File: src/rtl/fetch_unit.sv
// Instruction fetch stage: owns the PC, drives a 1-cycle-latency ROM, and hands one word per cycle to the decoder.
// Optional perf counters (perf_issued, perf_bubbles) are built only when FETCH_PERF_EN is defined.
module fetch_unit #(
    parameter logic [7:0]  RESET_VECTOR = 8'h00,
    parameter logic [23:0] NOP_WORD     = 24'h000000,
    parameter logic [7:0]  HALT_OPCODE  = 8'hFF
) (
    input  logic        clk,
    input  logic        rst,
    output logic [7:0]  rom_addr,
    input  logic [23:0] rom_rdata,
    input  logic        stall,
    input  logic        jump_enable,
    input  logic [7:0]  jump_data,
    output logic [23:0] rom_data,
    output logic        instr_valid,
    output logic [7:0]  instr_pc,
    output logic        halted,
    output logic [1:0]  dbg_state
`ifdef FETCH_PERF_EN
    ,
    output logic [15:0] perf_issued,
    output logic [15:0] perf_bubbles
`endif
);

    localparam logic [1:0] RUN   = 2'd0;
    localparam logic [1:0] STALL = 2'd1;
    localparam logic [1:0] REDIR = 2'd2;
    localparam logic [1:0] HALT  = 2'd3;

    logic [1:0]  state;
    logic [7:0]  fetch_pc;
    logic [7:0]  pend_pc;
    logic [7:0]  hold_pc;
    logic [23:0] hold_word;
    logic        pend_valid;
    logic        hold_valid;

    logic [23:0] cur_word;
    logic [7:0]  cur_pc;
    logic        cur_valid;
    logic        cur_halt;
    logic        issue;

    // Handshake: instr_valid=1 means rom_data/instr_pc carry a real instruction this
    // cycle; there is no ready, the decoder applies backpressure with stall, which
    // parks the current word in the hold register until stall drops.
    assign cur_word  = hold_valid ? hold_word : rom_rdata;
    assign cur_pc    = hold_valid ? hold_pc : pend_pc;
    assign cur_valid = hold_valid | pend_valid;
    assign cur_halt  = (cur_word[23:16] == HALT_OPCODE);
    assign issue     = cur_valid & ~stall & (state != HALT) & ~cur_halt;

    assign rom_addr    = fetch_pc;
    assign instr_valid = issue;
    assign rom_data    = issue ? cur_word : NOP_WORD;
    assign instr_pc    = issue ? cur_pc : 8'h00;
    assign halted      = (state == HALT);
    assign dbg_state   = state;

    always_ff @(posedge clk) begin
        if (rst) begin
            state      <= RUN;
            fetch_pc   <= RESET_VECTOR;
            pend_pc    <= 8'h00;
            pend_valid <= 1'b0;
            hold_valid <= 1'b0;
            hold_word  <= 24'h000000;
            hold_pc    <= 8'h00;
        end else begin
            case (state)
                RUN: begin
                    if (cur_valid & ~stall & cur_halt) begin
                        state <= HALT;
                    end else if (issue & jump_enable) begin
                        // The sequential word already in flight is squashed.
                        fetch_pc   <= jump_data;
                        pend_valid <= 1'b0;
                        state      <= REDIR;
                    end else if (cur_valid & stall) begin
                        hold_word  <= cur_word;
                        hold_pc    <= cur_pc;
                        hold_valid <= 1'b1;
                        pend_pc    <= fetch_pc;
                        state      <= STALL;
                    end else begin
                        pend_pc    <= fetch_pc;
                        fetch_pc   <= fetch_pc + 8'd1;
                        pend_valid <= 1'b1;
                    end
                end
                STALL: begin
                    if (~stall) begin
                        hold_valid <= 1'b0;
                        if (cur_halt) begin
                            state <= HALT;
                        end else if (jump_enable) begin
                            fetch_pc   <= jump_data;
                            pend_valid <= 1'b0;
                            state      <= REDIR;
                        end else begin
                            // ROM already holds the word at fetch_pc, so no bubble.
                            fetch_pc   <= fetch_pc + 8'd1;
                            pend_valid <= 1'b1;
                            state      <= RUN;
                        end
                    end
                end
                REDIR: begin
                    pend_pc    <= fetch_pc;
                    fetch_pc   <= fetch_pc + 8'd1;
                    pend_valid <= 1'b1;
                    state      <= RUN;
                end
                HALT: begin
                end
                default: state <= RUN;
            endcase
        end
    end

`ifdef FETCH_PERF_EN
    always_ff @(posedge clk) begin
        if (rst) begin
            perf_issued  <= 16'h0000;
            perf_bubbles <= 16'h0000;
        end else begin
            if (issue && perf_issued != 16'hFFFF) begin
                perf_issued <= perf_issued + 16'd1;
            end
            if (!issue && state != HALT && perf_bubbles != 16'hFFFF) begin
                perf_bubbles <= perf_bubbles + 16'd1;
            end
        end
    end
`endif

endmodule
File: config.mk
export PLATFORM = ihp-sg13g2
export DESIGN_NAME = fetch_unit
export DESIGN_NICKNAME = d
export VERILOG_FILES = /design/src/rtl/fetch_unit.sv
export SDC_FILE = /design/constraint.sdc
export NUM_CORES = 1
export LEC_CHECK = 0
export ABC_AREA = 1
export ABC_CLOCK_PERIOD_IN_PS = 1270
export BUFFER_PORTS_ARGS = -buffer_cell sg13g2_buf_2
export CORE_MARGIN = 35
export CORE_UTILIZATION = 40
export CTS_BUF_LIST = sg13g2_buf_4
export DETAILED_ROUTE_END_ITERATION = 8
export GPL_TIMING_DRIVEN = 0
export MAX_ROUTING_LAYER = Metal4
export PLACE_DENSITY = 0.72
export RECOVER_POWER = 25
export SYNTH_ARGS = -nofsm -noshare
export SYNTH_HDL_FRONTEND = slang
export SYNTH_SLANG_ARGS = --single-unit
File: constraint.sdc
create_clock -name clk -period 1.27 [get_ports clk]
set_input_delay 0.0635 -clock clk [delete_from_list [all_inputs] [get_ports clk]]
set_output_delay 0.0635 -clock clk [all_outputs]
set_load 0.005 [all_outputs]
After elaboration in Yosys (flattened, before gate mapping):

Cells that the tools add are included.

* add/subtract/negate cells: 1
* equality and inequality tests: 12
* multiplexer cells: 33
* bitwise gates (word level): 11
* reductions and logical operators: 9

Operator list (count)
* 8-bit 2-to-1 mux: 10
* 24-bit 2-to-1 mux: 2
* 8-bit case mux with 3 select lines: 1
* 8-bit case mux with 2 select lines: 1
* 2-bit 2-to-1 mux: 6
* 2-bit inequality test, second input constant: 6
* 1-bit 2-to-1 mux: 10
* 5-bit AND reduction: 2
* 8-bit by 1-bit adder with 8-bit output, second input constant: 1
* 8-bit == test, second input constant: 1
* 1-bit bitwise AND: 6
* 2-bit case mux with 3 select lines: 1
* 3-bit AND reduction: 2
* 2-bit == test, second input constant: 2
* 4-bit inequality test, second input constant: 1
* 1-bit NOT: 4
* 4-bit AND reduction: 1
* 2-bit nonzero test: 2
* 3-bit inequality test, second input constant: 1
* 1-bit case mux with 3 select lines: 1
* 3-bit nonzero test: 1
* 2-bit by 1-bit == test with 1-bit output, second input constant: 1
* 2-bit logical NOT: 1
* 1-bit case mux with 2 select lines: 1
* 1-bit bitwise OR: 1

* register bits: 52
* word-level logic and storage cells: 73

Longest topological paths before layout:

Gate-level depths: netlist of the first run.

* depth in word-level cells: 8
* depth in mapped cells: 13

Worst setup path after synthesis of the first run:

Ideal clock, no wire load.

* path type: register to register
* start: register hold_valid
* end: register fetch_pc[1], in the netlist rom_addr[1]
* data arrival time: 1104 ps
* data required time: 1149 ps
* setup slack: 45 ps
* cell stages (with the launch flop): 12
* path buffers: 2
* cells stage by stage: dfrbpq_1 inv_2 buf_4 a21oi_1 and2_1 nand4_1 buf_8 nand2_2 nand2_1 nand2_1 nor2_1 nor2_1

* longest elaborated chain between the ends: 8

RTL lines
* from (decl): RTL line 38 `logic hold_valid;`
* from (signal assigned): RTL line 68 `hold_valid <= 1'b0;`
* from (signal assigned): RTL line 84 `hold_valid <= 1'b1;`
* from (signal assigned): RTL line 95 `hold_valid <= 1'b0;`
* 24-bit 2-to-1 mux or 1-bit bitwise OR (tied branches): RTL line 49, 51
* 8-bit == test or 1-bit bitwise AND (tied branches): RTL line 52, 53, 74
* 1-bit NOT or 1-bit bitwise AND (tied branches): RTL line 53 `assign issue = cur_valid & ~stall & (state != HALT) & ~cur_halt;`
* 1-bit bitwise AND: RTL line 53
* 1-bit bitwise AND: RTL line 76 `end else if (issue & jump_enable) begin`
* 8-bit 2-to-1 mux: RTL line 76
* 8-bit 2-to-1 mux: RTL line 74 `if (cur_valid & ~stall & cur_halt) begin`
* 8-bit case mux with 3 select lines: RTL line 72 `case (state)`
* to (signal assigned): RTL line 78 `fetch_pc <= jump_data;`
* to (signal assigned): RTL line 89 `fetch_pc <= fetch_pc + 8'd1;`
* to (signal assigned): RTL line 99 `fetch_pc <= jump_data;`
* to (decl): RTL line 33 `logic [7:0] fetch_pc;`

Parallel ways exist; a longest one is shown, timed or not. The select of a mux whose other input is x is not followed.
A chain may end at the register's enable or synchronous reset.

Final worst setup path of the first run:

* start: register hold_valid
* end: output port rom_data[3]

* longest elaborated chain between the ends: 5

RTL lines
* 24-bit 2-to-1 mux or 1-bit bitwise OR (tied branches): RTL line 49, 51
* 8-bit == test or 1-bit bitwise AND (tied branches): RTL line 52, 53
* 1-bit NOT or 1-bit bitwise AND (tied branches): RTL line 53
* 1-bit bitwise AND: RTL line 53
* 24-bit 2-to-1 mux *: RTL line 57 `assign rom_data = issue ? cur_word : NOP_WORD;`
* to (decl): RTL line 15 `output logic [23:0] rom_data,`

Every way passes the cells marked *; elsewhere a longest branch is shown, timed or not.

==> summary.md, run 1 <==
• area enclosed by the die boundary: 0.0358 mm^2
• global-route usage over all layers: 7.79%
• violations in the final reports: setup timing
• final worst hold slack: 58.5 ps
• routability congestion estimate: 0.633
• Worst Slack Setup Final: -220 ps
• part of the total power dissipated in the clock network: 13.3%
• Clock Skew: 3.82 ps
• final-report max-slew violation count: 0
• type of the setup path with the least slack: flip-flop to output port
• switching share of total power: 25.8%
• site row count: 30
• fmax: 0.671 GHz
• setup violators final: 52
• DRC violations left: 0
• Logic pwr share: 32.7%
• Area Overhead vs Synth: 48.5%
• effective utilization at floorplan: 42.1%
• unrepaired setup endpoints after global routing: true
• first-pass GRT wire length: 23,200 um
• required time worst endpoint: 1210 ps
• Cell Area, Placed: 0.00697 mm^2
• number of buffers on the longest clock path: 2
• area occupied by registers: 0.00255 mm^2
• max-cap check violation count: 0
• CP endpoint kind: output port
• Placement Setup Slack: -654 ps
• power density relative to cell area: 571 mW/mm^2
• Synth area leaders: sg13g2_dfrbpq_1 (45%), sg13g2_nor2_1 (10%), sg13g2_nand2_1 (7.9%)
• NetSw: 1.24 mW
• DRT antenna net count: 0
• via count of the first global-routing pass: 3,392
• GRT Residual Overflow: 0
• y dimension of the die: 189 um
• most common cell after layout, fill and taps aside: sg13g2_buf_2
• final net count: 674
• Worst setup SP type: flip-flop
• average detailed-routed wire length per instance: 24.9 um
• library cell with the largest summed area after synthesis: sg13g2_dfrbpq_1
• multi-input logic area: 0.00294 mm^2
• fraction of final layout cells with drive strength greater than 1: 34.1%
• share of the yosys chip area belonging to registers: 44.9%
• Vias per Instance: 5.31
• min cycle time layout: 1490 ps
• cell-by-cell listing of the critical path: buf_8 > buf_1 > nand2_1 > nand2_2 > nand2_1 > nor2_2 > nand2_2 > and2_2 > inv_4 > buf_8 > buf_16 > nor2_2 > buf_2
• number of synthesis warnings: 1
• Hold Crit Class: input port to flip-flop
• largest fanout of any net on the critical path: 8
• post-detail-place hpwl: 11,700 um
• gate count of the mapped netlist: 434
• pin count of the biggest net entering global routing: 9
• Detailed Routing Iterations Pass 1: 4
• Worst path slowest cell: sg13g2_dfrbpq_2
• vias after detailed routing: 3,396
• post-route design area: 0.00844 mm^2
• number of DRC markers after the initial detailed-route iteration: 168
• Arrival @ worst endpoint: 1430 ps
• fraction of post-synthesis cell area in the top cell type by area: 44.9%
• clock-pin transition on the worst setup and hold timing paths: 50 ps
• root buffer selected by CTS: sg13g2_buf_4
• clock tree from TritonCTS: built
• internal power of the cells: 3.58 mW
• pins over their fanout limit: 0
• number of unique standard cell types used by synthesis: 22
• input/output buffers: 79
• Taps Inserted: 0
• post-synthesis register bit count: 52
• antenna violations before repair: 0
• crit-path max cell delay: 220 ps
• CTS buffer count: 9
• CTS H-tree lvls: 3
• top library cells by usage in the layout, fill and taps aside: sg13g2_buf_2 (79), sg13g2_inv_1 (55), sg13g2_buf_1 (52), sg13g2_tiehi (52), sg13g2_dfrbpq_1 (51)
• insertion delay to the later sink of the worst-skew pair: 240 ps
• I/O Pins: 80
• sequential fraction of design power: 53.9%
• antenna cell count: 0
• headroom to the max-slew limit: 91.4%
• number of filler cells placed in the layout: 720
• Fin. Hold Viols: 0
• peak supply drop: 0.0128 V
• cell area after synthesis: 0.00568 mm^2
• Slew @ Worst Pin: 215 ps
• Die X: 189 um
• Placeable Area: 0.0135 mm^2
• Final Routed Wirelength: 15,900 um
• fraction of the cycle the final worst path needs: 117%
• standby leakage power: 374 nW
• result of the run: finished with violations
• Syn Area/Cell: 13.1 um^2
• clock net sink count: 52
cell type report:
cell class,instances,share of cell area (%)
clock inverters,4,0.258
tie cells,52,4.47
multi-input cells,304,34.8
plain buffers,21,4.30
clock buffers,9,1.55
repair buffers,145,20.7
inverters,53,3.64
flip-flops and latches,52,30.2
sequential cells by signal (all words and copies together) (netlist names):
name / count
dbg_state: 2
pend_pc: 8
hold_word: 24
hold_pc: 8
pend_valid: 1
hold_valid: 1
rom_addr: 8
path summary, 6_finish.rpt:
path              cells after the start          start  slack (ps)             to
setup / recovery                     13     hold_valid        -220    rom_data[3]
setup reg to reg                     16     hold_valid        -220    rom_addr[5]
hold reg to reg                       2  hold_word[12]         290  hold_word[12]
hold / removal                        3            rst          60     pend_pc[7]
synth_stat cells (all sizes together):
cell	instances
xnor2	2
nor2b	14
a21o	17
xor2	3
o21ai	42
nand4	1
nand3	23
buf	24
and2	3
nor2	79
a21oi	48
nand2b	8
dfrbpq	52
tiehi	1
nand2	64
inv	53
timing repair:
item                                    4_1_cts  5_1_grt
pin swaps                                    15       24
endpoints found under the setup margin       85       85
setup buffers                                30       16
hold buffers                                  0        0
resized for setup                           115       73
endpoints found under the hold margin         0        0
worst max-delay path: cells and delay by family (launching register included):
family | cells | cell delay [ps]
simple gates | 7 | 510
buf+inv | 6 | 460
flops | 1 | 220
logic make-up (layout without fill, tap and decap cells):
kind of cell           count (synthesis)  after routing  synth area share (%)
AND/OR/NAND/NOR                      192            192                  26.3
AO/OA/AOI/OAI                        107            107                  18.3
buffers and inverters                 77            232                  9.14
flip-flops                            52             52                  44.9
XOR/XNOR                               5              5                  1.28
other                                  1             52                 0.128
per-layer routing:
layer | routed length (um) | GRT usage (%) | part of all wire [%]
Metal2 | 9040 | 14.7 | 57
Metal3 | 6380 | 8.45 | 40
Metal5 | 0 | - | 0
Metal4 | 503 | 0 | 3.2
stage by stage:
step / util [%] / TNS, ps / instances / total power [mW]
2_1_floorplan: - / 0 / 485 / 3.22
3_3_place_gp: 50.1 / -11650 / 564 / 3.55
3_5_place_dp: 51.6 / -36120 / 592 / 3.63
4_1_cts: 58.6 / -11740 / 632 / 4.57
5_1_grt: 62.5 / -15880 / 640 / 5.06
6_report: 62.5 / -9870 / 640 / 4.82
power groups by stage:
stage	Sequential, mW	Clock, mW	Combinational, mW
3_3_place_gp	2.62	0	0.931
6_report	2.60	0.643	1.58
3_5_place_dp	2.63	0	1.01
5_1_grt	2.61	0.733	1.71
2_1_floorplan	2.60	0	0.628
4_1_cts	2.60	0.668	1.31
(Power assumes the default switching activity.)
==> run 2, diff against run 1 <==
--- a/config.mk
+++ b/config.mk
@@ -8,7 +8,7 @@
 export ABC_AREA = 1
 export ABC_CLOCK_PERIOD_IN_PS = 1270
 export BUFFER_PORTS_ARGS = -buffer_cell sg13g2_buf_2
-export CORE_MARGIN = 35
+export CORE_MARGIN = 18
 export CORE_UTILIZATION = 40
 export CTS_BUF_LIST = sg13g2_buf_4
 export DETAILED_ROUTE_END_ITERATION = 8
==> run 2 against run 1 <==
Effect of this change:
- the flow still finishes with violations (setup timing)
- power grew 0.14%
- critical path depth grew 2
- worst setup slack lost 92 ps
- wire length shrank 8.4%
- clock power is essentially flat
- largest power group unchanged
- highest routed layer unchanged
- fmax shrank 5.8%
- final cell count grew 0.78%
- largest cell class unchanged
- die area shrank 33%
==> summary.md, run 2 (same netlist as run 1, synthesis figures left out) <==
• result of the run: finished with violations
• violations in the final reports: setup timing
• setup_tns: -12,510 ps, -2640 ps
• Hold Crit Class: input port to flip-flop
• antenna violations before repair: 0, unchanged
• required time worst endpoint: 1380 ps, +170 ps
• peak supply drop: 0.00807 V, -37%
• DRC violations left: 0, unchanged
• reg-to-reg endpoint: pend_pc[2]
• power density relative to cell area: 566 mW/mm^2, -0.97%
• CP Launch Point: hold_valid
• routed length on Metal4: 772 um, +53%
• DRT antenna net count: 0, unchanged
• Arrival @ worst endpoint: 1690 ps, +260 ps
• unrepaired setup endpoints after global routing: true
• input/output buffers: 79, unchanged
• I/O Pins: 80, unchanged
• pin count of the biggest net entering global routing: 9, unchanged
• final-report max-slew violation count: 0, unchanged
• fraction of the cycle the final worst path needs: 125%, +7.2 points
• Reg2Reg Depth: 15, -1
• clock net sink count: 52, unchanged
• Cell Count, Final, Fillers Out: 645, +0.78%
• y dimension of the die: 155 um, -18%
• area enclosed by the die boundary: 0.0241 mm^2, -33%
• CP endpoint kind: flip-flop
• global-route usage over all layers: 10.8%, +3.0 points
• fraction of final layout cells with drive strength greater than 1: 31.6%, -2.4 points
• sequential fraction of design power: 53.8%, about the same
• top library cells by usage in the layout, fill and taps aside: sg13g2_buf_2 (80), sg13g2_inv_1 (55), sg13g2_buf_1 (54)
• pins over their fanout limit: 0, unchanged
• effective utilization at floorplan: 40.9%, -1.2 points
• largest fanout of any net on the critical path: 8, unchanged
• min cycle time layout: 1580 ps, +91.9 ps
• Post-Route Utilization: 61.4%, -1.1 points
• Placement Setup Slack: -636 ps, +18.3 ps
• antenna cell count: 0, unchanged
• max-cap check violation count: 0, unchanged
• CTS H-tree lvls: 3, unchanged
• Cell Area, Placed: 0.00697 mm^2, unchanged
• root buffer selected by CTS: sg13g2_buf_4
• CTS buffer count: 9, unchanged
• most common cell after layout, fill and taps aside: sg13g2_buf_2
• standby leakage power: 398 nW, +6.4%
• number of cells after detailed placement: 592, unchanged
• Taps Inserted: 0, unchanged
• routability congestion estimate: 0.611, -3.5%
• endpoint of the worst setup timing path: pend_pc[2]
• Die X: 155 um, -18%
• Clock Skew: 5.88 ps, +2.07 ps
• Final Routed Wirelength: 14,600 um, -8.4%
• number of buffers on the longest clock path: 2, unchanged
• switching share of total power: 25.3%, -0.48 points
• r2r setup slk: -310 ps, -90 ps
• Fin. Hold Viols: 0, unchanged
• site row count: 31, +3.3%
• Area Overhead vs Synth: 50.2%
• Vias per Instance: 5.31, about the same
• Logic pwr share: 32.9%, +0.2 points
• setup violators final: 53, +1.9%
• GRT Residual Overflow: 0, unchanged
• average detailed-routed wire length per instance: 22.6 um, -9.1%
• max reg flops: 24, unchanged
• DRT Metal2 WL: 7990 um, -12%
• vias after detailed routing: 3,425, +0.85%
• post-route design area: 0.00853 mm^2, +1.1%
• Placeable Area: 0.0139 mm^2, +2.9%
• first-pass GRT wire length: 21,600 um, -7.2%
• post-detail-place hpwl: 10,400 um, -12%
• insertion delay to the later sink of the worst-skew pair: 240 ps, about the same
• reg-to-reg startpoint: hold_valid
• Metal3 wire length: 5830 um, -8.7%
• Slew @ Worst Pin: 208 ps, -7.66 ps
• Worst setup SP type: flip-flop
• type of the setup path with the least slack: flip-flop to flip-flop
• NetSw: 1.22 mW, -1.7%
• clock tree from TritonCTS: built
• final worst hold slack: 38.8 ps, -19.7 ps
• via count of the first global-routing pass: 3,472, +2.4%
• headroom to the max-slew limit: 91.7%, +0.31 points
• Reg with most FFs: hold_word
• final net count: 679, +0.74%
• Detailed Routing Iterations Pass 1: 4, unchanged
• number of DRC markers after the initial detailed-route iteration: 281, +67%
• Final Total Pwr: 4.82 mW, +0.14%
• Worst Slack Setup Final: -312 ps, -91.9 ps
• internal power of the cells: 3.60 mW, +0.79%
• part of the total power dissipated in the clock network: 13.3%, about the same
• fmax: 0.632 GHz, -5.8%
• clock-pin transition on the worst setup and hold timing paths: 50 ps, about the same
-- run 2: cell count changes in the layout (fill, tap and decap cells not counted), moves of 2 or more --
| cell | delta |
|---|---|
| sg13g2_nor2b_1 | +7 |
| sg13g2_buf_8 | -2 |
| sg13g2_nor2_1 | +9 |
| sg13g2_nor2_2 | -9 |
| sg13g2_nand2_2 | -2 |
| sg13g2_buf_1 | +2 |
| sg13g2_buf_16 | +4 |
| sg13g2_nand2_1 | +2 |
| sg13g2_nor2b_2 | -7 |
-- run 2: how the worst min path moves through the flow --
stage / startpoint / end / cells past startpoint
2_1_floorplan: rst / pend_valid / 3
3_3_place_gp: hold_word[18] / hold_word[18] / 2
3_5_place_dp: hold_word[21] / hold_word[21] / 2
4_1_cts: rst / pend_pc[0] / 3
5_1_grt: rst / pend_pc[7] / 3
6_report: rst / pend_pc[0] / 3
-- run 2: layout make-up --
class,instances,area [um^2]
Buffer,23,468
Clock buffer,9,131
Clock inverter,4,21.8
Fill cell,736,5360
Inverter,53,307
Multi-Input combinational cell,304,2880
Sequential cell,52,2550
Tie cell,52,377
Timing Repair Buffer,148,1800
-- run 2: power groups by stage --
stage          Sequential (mW)  Clock, mW  Combinational [mW]
6_report                  2.60      0.641                1.59
4_1_cts                   2.59      0.653                1.34
3_5_place_dp              2.62          0               0.987
2_1_floorplan             2.60          0               0.628
5_1_grt                   2.61      0.711                1.73
3_3_place_gp              2.61          0               0.908
-- run 2: routing by layer --
metal	vias up	global-route usage (%)	part of all wire, %
Metal4	0	0.210	5.3
Metal2	1532	20.7	55
Metal3	106	11.4	40
Metal5	-	-	0
Metal1	1787	-	-
-- run 2: critical path: stages, from the launching register on --
cell,delay (ps)
sg13g2_dfrbpq_2,230
sg13g2_buf_1,100
sg13g2_buf_1,80
sg13g2_nand2_1,70
sg13g2_nand2_2,60
sg13g2_nand2_1,80
sg13g2_nor2_2,100
sg13g2_nand2_2,70
sg13g2_buf_1,70
sg13g2_nand3_1,40
sg13g2_nand3_1,110
sg13g2_buf_4,110
sg13g2_buf_8,80
sg13g2_nand2_2,90
sg13g2_nand2_2,70
sg13g2_a21oi_1,80
-- run 2: what timing repair did --
action / in CTS / in global routing
gates resized for setup: 122 / 58
pin swaps: 15 / 34
setup buffers: 29 / 15
hold buffers: 0 / 0
endpoints found under the setup margin: 85 / 84
==> run 3, diff against run 2 <==
--- a/config.mk
+++ b/config.mk
@@ -8,14 +8,15 @@
 export ABC_AREA = 1
 export ABC_CLOCK_PERIOD_IN_PS = 1270
 export BUFFER_PORTS_ARGS = -buffer_cell sg13g2_buf_2
+export CORE_ASPECT_RATIO = 1.4
 export CORE_MARGIN = 18
 export CORE_UTILIZATION = 40
 export CTS_BUF_LIST = sg13g2_buf_4
 export DETAILED_ROUTE_END_ITERATION = 8
 export GPL_TIMING_DRIVEN = 0
 export MAX_ROUTING_LAYER = Metal4
-export PLACE_DENSITY = 0.72
 export RECOVER_POWER = 25
+export SETUP_SLACK_MARGIN = 0.15
 export SYNTH_ARGS = -nofsm -noshare
 export SYNTH_HDL_FRONTEND = slang
 export SYNTH_SLANG_ARGS = --single-unit
==> run 3 against run 2 <==
Effect of this change:
- the flow still finishes with violations (setup timing)
- first-iteration DRC count fell by 28%
- final cell count increased by 0.78%
- critical path depth down 2
- flip-flop and latch count stayed put
- clock skew is 4.5 ps higher
- fmax up 3.9%
- die area increased by 0.51%
- wire length rose by 0.82%
- hold slack got worse by 1.0 ps
- non-clock buffer count is 5 higher
- highest routed layer unchanged
==> summary.md, run 3 (same netlist as run 1, synthesis figures left out) <==
• cell-by-cell listing of the critical path: buf_8 > buf_16 > o21ai_1 > nand2_1 > nor2_2 > nand3_1 > buf_2 > nand2_2 > a21oi_2 > buf_8 > buf_16 > o21ai_1 > nor2_1
• r2r setup slk: -250 ps, +60 ps
• final net count: 684, +0.74%
• Slew @ Worst Pin: 234 ps, +25.9 ps
• Detailed Routing Iterations Pass 1: 4, unchanged
• CP delay by family, top: buffers and inverters
• setup_tns: -11,500 ps, +1010 ps
• input/output buffers: 79, unchanged
• I/O Pins: 80, unchanged
• Reg2Reg Depth: 13, -2
• number of filler cells placed in the layout: 737, +0.14%
• crit-path max cell delay: 230 ps, about the same
• unrepaired setup endpoints after global routing: true
• area enclosed by the die boundary: 0.0242 mm^2, +0.51%
• required time worst endpoint: 1400 ps, +20 ps
• final-report max-slew violation count: 0, unchanged
• Hold Crit Class: input port to flip-flop
• top library cells by usage in the layout, fill and taps aside: sg13g2_buf_2 (78), sg13g2_inv_1 (54), sg13g2_buf_1 (53)
• Reg with most FFs: hold_word
• type of the setup path with the least slack: flip-flop to flip-flop
• routed length on Metal4: 1010 um, +31%
• clock net sink count: 52, unchanged
• pin count of the biggest net entering global routing: 9, unchanged
• number of cells after detailed placement: 592, unchanged
• worst hold start: rst
• pins over their fanout limit: 0, unchanged
• headroom to the max-slew limit: 90.7%, -1.0 points
• highest metal layer with signal wires: Metal4
• root buffer selected by CTS: sg13g2_buf_4
• Placeable Area: 0.0140 mm^2, +0.99%
• Area Overhead vs Synth: 54.7%
• via count of the first global-routing pass: 3,384, -2.5%
• largest fanout of any net on the critical path: 8, unchanged
• Vias per Instance: 5.21, -1.8%
• Final Routed Wirelength: 14,700 um, +0.82%
• y dimension of the die: 177 um, +14%
• hold path depth: 3, unchanged
• post-detail-place hpwl: 10,400 um, +0.89%
• most common cell after layout, fill and taps aside: sg13g2_buf_2
• DRT antenna net count: 0, unchanged
• Arrival @ worst endpoint: 1650 ps, -40 ps
• reg-to-reg startpoint: hold_valid
• vias after detailed routing: 3,389, -1.1%
• max reg flops: 24, unchanged
• antenna violations before repair: 0, unchanged
• site row count: 37, +19%
• multi-input logic area: 0.00290 mm^2, +0.76%
• final worst hold slack: 37.8 ps, -1.01 ps
• result of the run: finished with violations
• total number of cells along the worst setup path: 13, -2
• area occupied by registers: 0.00255 mm^2, unchanged
• Die X: 137 um, -12%
• setup violators final: 53, unchanged
• CP endpoint kind: flip-flop
• clock tree from TritonCTS: built
• Clock Skew: 10.3 ps, +4.46 ps
• GRT Residual Overflow: 0, unchanged
• DRC violations left: 0, unchanged
• fmax: 0.657 GHz, +3.9%
• Metal3 wire length: 5070 um, -13%
• Worst Slack Setup Final: -252 ps, +59.5 ps
• first-pass GRT wire length: 22,400 um, +4.1%
• routability congestion estimate: 0.603, -1.3%
• global-route usage over all layers: 11.5%, +0.65 points
• max-cap check violation count: 0, unchanged
• reg-to-reg endpoint: rom_addr[1]
• DRT Metal2 WL: 8630 um, +8.0%
• buffering stage count on the worst path with inverters included: 5, unchanged
• insertion delay to the later sink of the worst-skew pair: 250 ps, about the same
• Cell Count, Final, Fillers Out: 650, +0.78%
• power density relative to cell area: 562 mW/mm^2, -0.69%
• Worst path slowest cell: sg13g2_dfrbpq_2
• fraction of the cycle the final worst path needs: 120%, -4.7 points
• Worst setup SP type: flip-flop
• violations in the final reports: setup timing
• hold-critical path endpoint: pend_pc[1]
• effective utilization at floorplan: 40.5%, -0.40 points
• CTS H-tree lvls: 3, unchanged
• peak supply drop: 0.00446 V, -45%
• antenna cell count: 0, unchanged
• Final Total Pwr: 4.94 mW, +2.3%
• number of buffers on the longest clock path: 2, unchanged
• average detailed-routed wire length per instance: 22.6 um, about the same
• clock-pin transition on the worst setup and hold timing paths: 50 ps, about the same
• CTS buffer count: 9, unchanged
• min cycle time layout: 1520 ps, -59.5 ps
• Taps Inserted: 0, unchanged
• number of DRC markers after the initial detailed-route iteration: 202, -28%
• fraction of final layout cells with drive strength greater than 1: 32.6%, +0.99 points
• Fin. Hold Viols: 0, unchanged
• standby leakage power: 396 nW, -0.36%
[run 3: cell types whose count changed in the layout (fill, tap and decap cells not counted), sizes merged]
cell / previous run / this run
buf: 180 / 185
[run 3: worst max path at each step]
stage,from,end
2_1_floorplan,hold_valid,pend_pc[0]
3_3_place_gp,hold_valid,instr_pc[1]
3_5_place_dp,hold_valid,rom_addr[1]
4_1_cts,hold_valid,instr_pc[1]
5_1_grt,hold_valid,rom_addr[1]
6_report,hold_valid,rom_addr[1]
[run 3: layout make-up]
type	count	share of cell area, %
buffer	24	6.30
clock buffer	9	1.49
clock inverter	4	0.248
inverter	53	3.43
multi-input combinational	304	33.0
sequential	52	29.0
tie	52	4.29
timing repair buffer	152	22.3
[run 3: power by group]
part	total (mW)	internal [mW]	switching [mW]
logic	1.69	0.930	0.762
clock network	0.652	0.271	0.380
registers	2.59	2.49	0.0980
[run 3: repair_timing]
| item | CTS | global route |
|---|---|---|
| setup endpoints to repair | 85 | 85 |
| setup buffers | 38 | 7 |
| hold buffers | 0 | 0 |
| cloned | 0 | 0 |
| pin swaps | 36 | 13 |
| gates resized for setup | 169 | 28 |
[run 3: per-layer routing]
layer	vias up	track usage, %
Metal3	120	10.2
Metal4	0	0.245
Metal2	1468	24.3
Metal1	1801	-
Metal5	-	-
[run 3: stage by stage]
stage	utilization, %	worst slack (ps)	area (um^2)
global route	62.6	-415	8790
detailed placement	49.7	-568	6970
finish	62.6	-252	8790
global placement	48.2	-164	6770
floorplan	-	91.9	6050
CTS	61.0	-219	8560
[run 3: worst reg2reg max path, stage by stage (launching register included)]
cell             delay, ps
sg13g2_dfrbpq_2        230
sg13g2_buf_8            90
sg13g2_buf_16           70
sg13g2_o21ai_1         120
sg13g2_nand2_1          90
sg13g2_nor2_2           90
sg13g2_nand3_1         130
sg13g2_buf_2           120
sg13g2_nand2_2          40
sg13g2_a21oi_2          90
sg13g2_buf_8           110
sg13g2_buf_16           80
sg13g2_o21ai_1         100
sg13g2_nor2_1           50
